File: src/rtl/stage_sequencer_pkg.sv
// Shared definitions for the stage sequencer and its consumers: stage codes
// (identical to the control unit's), opcode constants and instruction classes.
package stage_sequencer_pkg;

  // Stage codes sampled by the control unit on negedge.
  typedef enum logic [2:0] {
    IF_STAGE  = 3'b000,
    ID_STAGE  = 3'b001,
    EX_STAGE  = 3'b010,
    MEM_STAGE = 3'b011,
    WB_STAGE  = 3'b100
  } stage_e;

  // Opcodes with a defined stage path.
  localparam logic [5:0] OP_AND    = 6'b000000;
  localparam logic [5:0] OP_ADD    = 6'b000001;
  localparam logic [5:0] OP_SUB    = 6'b000010;
  localparam logic [5:0] OP_ANDI   = 6'b000011;
  localparam logic [5:0] OP_ADDI   = 6'b000100;
  localparam logic [5:0] OP_LW     = 6'b000101;
  localparam logic [5:0] OP_LW_POI = 6'b000110;
  localparam logic [5:0] OP_SW     = 6'b000111;
  localparam logic [5:0] OP_JMP    = 6'b001100;
  localparam logic [5:0] OP_CALL   = 6'b001101;
  localparam logic [5:0] OP_RET    = 6'b001110;
  localparam logic [5:0] OP_PUSH   = 6'b001111;
  localparam logic [5:0] OP_POP    = 6'b010000;

  // Instruction classes; each selects one stage path.
  typedef enum logic [3:0] {
    CLS_ALU,
    CLS_LOAD,
    CLS_STORE,
    CLS_BRANCH,
    CLS_JUMP,
    CLS_STK_WR,
    CLS_STK_RD,
    CLS_POP,
    CLS_ILLEGAL
  } op_class_e;

  // How an instruction leaves the sequencer; selects which pulse fires.
  typedef enum logic [1:0] {
    END_NONE,
    END_DONE,
    END_ILLEGAL,
    END_TIMEOUT
  } end_e;

endpackage

File: src/rtl/stage_sequencer_op_classifier.sv
// Combinational opcode -> instruction-class decoder.
module op_classifier
  import stage_sequencer_pkg::*;
(
  input  logic [5:0] op_code,
  output op_class_e  op_class
);

  // Map each opcode to its class; anything unlisted is illegal.
  always_comb begin
    // NOTE: assigning a default before the case keeps every path driven, so no latch is inferred.
    op_class = CLS_ILLEGAL;
    casez (op_code)
      OP_AND, OP_ADD, OP_SUB, OP_ANDI, OP_ADDI: op_class = CLS_ALU;
      OP_LW, OP_LW_POI:                         op_class = CLS_LOAD;
      OP_SW:                                    op_class = CLS_STORE;
      6'b0010??:                                op_class = CLS_BRANCH;
      OP_JMP:                                   op_class = CLS_JUMP;
      OP_CALL, OP_PUSH:                         op_class = CLS_STK_WR;
      OP_RET:                                   op_class = CLS_STK_RD;
      OP_POP:                                   op_class = CLS_POP;
      default:                                  op_class = CLS_ILLEGAL;
    endcase
  end

endmodule

File: src/rtl/stage_sequencer.sv
// Multicycle stage sequencer feeding the control unit.
// Walks IF/ID/EX/MEM/WB along a per-class path, holds MEM while memory is
// busy (bounded by MEM_TIMEOUT) and pulses completion / illegal / timeout.
// Optional: define STAGE_SEQ_PERF_EN to add cycle and instruction counters.
module stage_sequencer
  import stage_sequencer_pkg::*;
#(
  parameter int MEM_TIMEOUT = 15,
  parameter int CNT_W       = 32
) (
  input  logic             clk,
  input  logic             rst,
  input  logic [5:0]       op_code,
  input  logic             mem_ready,
  output logic [2:0]       next_state,
  output logic [5:0]       op_latched,
  output logic             instr_done,
  output logic             illegal_op,
  output logic             mem_timeout
`ifdef STAGE_SEQ_PERF_EN
  ,
  output logic [CNT_W-1:0] cycle_cnt,
  output logic [CNT_W-1:0] instr_cnt
`endif
);

  localparam int STALL_W = $clog2(MEM_TIMEOUT + 1);
  localparam logic [STALL_W-1:0] STALL_LIMIT = STALL_W'(MEM_TIMEOUT);

  stage_e             state_q, state_d;
  logic [STALL_W-1:0] stall_q, stall_d;
  end_e               end_d;
  op_class_e          live_cls, lat_cls;

  // ID decodes the live opcode; every later stage uses the captured one.
  op_classifier u_live_cls (.op_code(op_code),    .op_class(live_cls));
  op_classifier u_lat_cls  (.op_code(op_latched), .op_class(lat_cls));

  assign next_state = state_q;

  // Next stage, stall count and termination kind from the current stage.
  always_comb begin
    state_d = IF_STAGE;
    stall_d = '0;
    end_d   = END_NONE;
    case (state_q)
      IF_STAGE: state_d = ID_STAGE;
      ID_STAGE: begin
        case (live_cls)
          CLS_ALU, CLS_LOAD, CLS_STORE, CLS_BRANCH: state_d = EX_STAGE;
          CLS_STK_WR, CLS_STK_RD, CLS_POP:          state_d = MEM_STAGE;
          CLS_JUMP:                                 end_d   = END_DONE;
          default:                                  end_d   = END_ILLEGAL;
        endcase
      end
      EX_STAGE: begin
        case (lat_cls)
          CLS_ALU:             state_d = WB_STAGE;
          CLS_LOAD, CLS_STORE: state_d = MEM_STAGE;
          CLS_BRANCH:          end_d   = END_DONE;
          default:             end_d   = END_NONE;
        endcase
      end
      MEM_STAGE: begin
        if (mem_ready) begin
          if (lat_cls == CLS_LOAD || lat_cls == CLS_POP) state_d = WB_STAGE;
          else                                           end_d   = END_DONE;
        end else if (stall_q == STALL_LIMIT) begin
          // Counter stops at the limit, so it can never wrap.
          end_d = END_TIMEOUT;
        end else begin
          state_d = MEM_STAGE;
          stall_d = stall_q + STALL_W'(1);
        end
      end
      WB_STAGE: end_d = END_DONE;
      // Codes 101-111 fall back to IF silently.
      default:  state_d = IF_STAGE;
    endcase
  end

  // State, captured opcode and registered termination pulses.
  always_ff @(posedge clk) begin
    // NOTE: sequential state uses non-blocking assignments so all registers update from pre-edge values.
    if (rst) begin
      state_q     <= IF_STAGE;
      stall_q     <= '0;
      op_latched  <= '0;
      instr_done  <= 1'b0;
      illegal_op  <= 1'b0;
      mem_timeout <= 1'b0;
    end else begin
      state_q     <= state_d;
      stall_q     <= stall_d;
      if (state_q == ID_STAGE) op_latched <= op_code;
      instr_done  <= (end_d == END_DONE);
      illegal_op  <= (end_d == END_ILLEGAL);
      mem_timeout <= (end_d == END_TIMEOUT);
    end
  end

`ifdef STAGE_SEQ_PERF_EN
  // Free-running cycle count and completed-instruction count, both wrapping.
  always_ff @(posedge clk) begin
    if (rst) begin
      cycle_cnt <= '0;
      instr_cnt <= '0;
    end else begin
      cycle_cnt <= cycle_cnt + CNT_W'(1);
      if (end_d == END_DONE) instr_cnt <= instr_cnt + CNT_W'(1);
    end
  end
`endif

endmodule

File: config.mk
export PLATFORM = asap7
export DESIGN_NAME = stage_sequencer
export DESIGN_NICKNAME = d
export VERILOG_FILES = /design/src/rtl/stage_sequencer_pkg.sv /design/src/rtl/stage_sequencer_op_classifier.sv /design/src/rtl/stage_sequencer.sv
export SDC_FILE = /design/constraint.sdc
export NUM_CORES = 1
export LEC_CHECK = 0
export BUFFER_PORTS_ARGS = -buffer_cell BUFx4_ASAP7_75t_R
export CORE_AREA = 2.5 2.5 7.6 7.8
export CORNER = WC
export CTS_CLUSTER_DIAMETER = 15
export CTS_CLUSTER_SIZE = 28
export DETAILED_ROUTE_END_ITERATION = 7
export DIE_AREA = 0 0 10.1 10.3
export GPL_TIMING_DRIVEN = 0
export PLACE_DENSITY = 0.85
export SYNTH_ARGS = -nofsm -noshare
export SYNTH_HDL_FRONTEND = slang
export SYNTH_SLANG_ARGS = --single-unit
File: constraint.sdc
# times in ps, capacitances in fF
create_clock -name clk -period 395 [get_ports clk]
set_input_delay 79 -clock clk [delete_from_list [all_inputs] [get_ports clk]]
set_output_delay 79 -clock clk [all_outputs]
set_load 0.5 [all_outputs]
==> reports/metrics.csv <==
stage,metric,value,unit
synth,"area leader, netlist",DFFHQNx1,
synth,Syn. warnings,1,
floorplan,initial core utilization,0.5418,
critical_path,flop2flop setup slack,23,ps
synth,cell area after synthesis,13.22,um^2
critical_path,Arrival @ worst endpoint,425,ps
critical_path,"critical path fanouts, max",6,
global_routing,vias in the first global route,935,
timing,Final Hold Viols,0,
clocking,htree depth,1,
clocking,clock root buffer,BUFx2,
timing,Slew HR,0.7135,
timing,fmax,2.687,GHz
global_routing,largest net degree at the start of global routing,11,
critical_path,r2r worst-path depth,6,
synth,Syn Area/Cell,0.1213,um^2
clocking,hold buffers post-CTS,0,
flow_run,maxcap violations,0,
critical_path,Required @ worst endpoint,447,ps
synth,Syn Nets,118,
layout,fillers,144,
floorplan,Die ar.,104.0,um^2
synth,post-synthesis sequential area ratio,0.3528,
timing,TNS Setup,0,ps
timing,final worst-path cycle share,0.9422,
timing,Final Setup Violations,0,
floorplan,Die Height,10.30,um
layout,Layout Area Growth over Synthesis,25.91,%
synth,Yosys top cell area share,0.3528,
timing,fin crit period,372.2,ps
synth,Mapped Cells,109,
critical_path,r2r startpoint,next_state[1]$_SDFF_PP0_,
timing,Slew Limit Fails,0,
synth,ys flop type,DFFHQNx1,
clocking,TritonCTS clock tree,built,
clocking,post-CTS setup buffers,0,
placement,RePlAce Congestion,0.4641,
layout,final net count,143,
layout,diode count,0,
layout,layout cell share with drive strength beyond 1,0.4511,
routing,DRT iter0 DRCs,20,
placement,hpwl dp,223.6,um
critical_path,Setup crit end,next_state[0]$_SDFF_PP0_,
critical_path,CP Class,reg2reg,
critical_path,Worst R2R End,next_state[0]$_SDFF_PP0_,
clocking,clock latency on the worst-skew pair,66,ps
timing,RSZ-0062 raised after global routing,no,
critical_path,crit path launch type,flop,
routing,Detailed Route WL,269,um
pwr,maximum VDD drop,2.808,mV
min_path,Hold Crit Class,in2reg,
floorplan,Top Ports,21,
routing,WL per Instance,1.592,um
floorplan,Row Count,18,
routing,DR vias/cell,5.876,
routing,drt drc,0,
global_routing,first-pass GRT wire length,439,um
critical_path,crit end category,flop,
pwr,Cell Pwr Density,5178,nW/um^2
clocking,maximum buffer depth of the clock tree,2,
routing,vias,993,
routing,drt pass-1 iters,2,
timing,Least-Margin Pin Slew,91.67,ps
routing,ANT nets after route,0,
synth,Netlist cell types,28,
synth,Async SR Flop Fraction,0,
timing,clock skew,5.873,ps
clocking,CTS buffer count,3,
global_routing,gr ovfl total,0,
placement,Port Buf Inserts,20,
min_path,Hold Startpoint,rst,
critical_path,Setup crit start,next_state[1]$_SDFF_PP0_,
synth,Seq cells post-synth,16,
synth,cell with the most instances after synthesis,DFFHQNx1,
clocking,Worst-path clk slew,45,ps
pwr,LEAKAGE,0.2323,uW
placement,dpl ws,24.61,ps
clocking,Post-CTS Resized,0,
outcome,status,completed,
floorplan,Core ar.,24.41,um^2
floorplan,die width,10.10,um
clocking,clk sinks,16,
timing,Final WS setup,22.83,ps
synth,most frequent cells after synthesis,"DFFHQNx1 (16), INVx1 (13), NAND2x1 (10)",
global_routing,Total Routing Usage GR,0.03267,
synth,cells taking the most area after synthesis,"DFFHQNx1 (35%), OA211x2 (7.1%), NAND2x1 (6.6%)",
## through the flow
stage          instance area, um^2  hold slack [ps]    util  total power [uW]  cells
3_3_place_gp                 16.32            96.99  0.6685             65.59    165
2_1_floorplan                13.22            72.00       -             58.26    109
4_1_cts                      16.65            33.45  0.6822             86.40    169
6_report                     16.65            34.70  0.6822             86.21    169
5_1_grt                      16.65            32.84  0.6822             88.92    169
3_5_place_dp                 16.32            98.66  0.6685             66.03    165
## placed cells by master, fill, tap and decap left out, drive strengths merged
cell / n
AOI211: 1
AO32: 2
BUF: 36
AO221: 2
NOR3: 1
OR3: 5
NAND2: 10
XOR2: 1
AND3: 9
OR4: 3
OR2: 1
OAI21: 2
AND5: 1
AOI21: 1
NOR2: 3
AND4: 5
AO21: 5
INV: 18
OA21: 3
OA211: 8
DFFHQN: 16
## cells by family after synthesis
kind of cell           share of synthesized area
AO/OA/AOI/OAI                             0.2084
flip-flops                                0.3528
buffers and inverters                     0.1544
AND/OR/NAND/NOR                           0.2723
XOR/XNOR                                 0.01213
## worst max-delay path: stages, from the launching register on
cell	delay (ps)
DFFHQNx1	111
INVx3	30
AND5x1	65
AND4x1	54
AO221x2	36
OA211x2	38
BUFx3	24
## cell type report
type                       instances  area [um^2]  share of cell area
clock buffer                       4       0.3353             0.02014
tap                               36        1.050             0.06305
timing repair buffer              20        2.041              0.1226
buffer                            12        1.152             0.06918
multi-input combinational         63        6.517              0.3914
sequential                        16        4.666              0.2802
inverter                          18       0.8894             0.05341
## state kept, by name (all words and copies together) (netlist names)
signal / cells
op_latched: 6
stall_q: 4
next_state: 3
illegal_op: 1
instr_done: 1
mem_timeout: 1
## power breakdown
group          total, uW  switching [uW]  internal [uW]
Clock               21.8            12.1           9.67
Combinational       20.7            8.31           12.2
Sequential          43.7            3.22           40.4
## how the worst min path moves through the flow
stage | endpoint | slack, ps | cells past startpoint
finish | op_latched[5]$_SDFFE_PP0P_ | 35 | 2
CTS | op_latched[5]$_SDFFE_PP0P_ | 33 | 2
global placement | stall_q[2]$_SDFF_PP0_ | 97 | 2
detailed placement | stall_q[2]$_SDFF_PP0_ | 99 | 2
global route | illegal_op$_SDFF_PP0_ | 33 | 2
floorplan | op_latched[5]$_SDFFE_PP0P_ | 72 | 1
## routing by layer
layer / vias up / routed length, um / global-route usage
M6: 0 / 0 / 0
M1: 419 / - / -
M2: 520 / 112 / 0.07320
M5: 0 / 6 / 0.01258
M7: - / 0 / 0
M3: 45 / 121 / 0.05505
M4: 9 / 29 / 0.02046
Power figures use the tool's default switching activity.
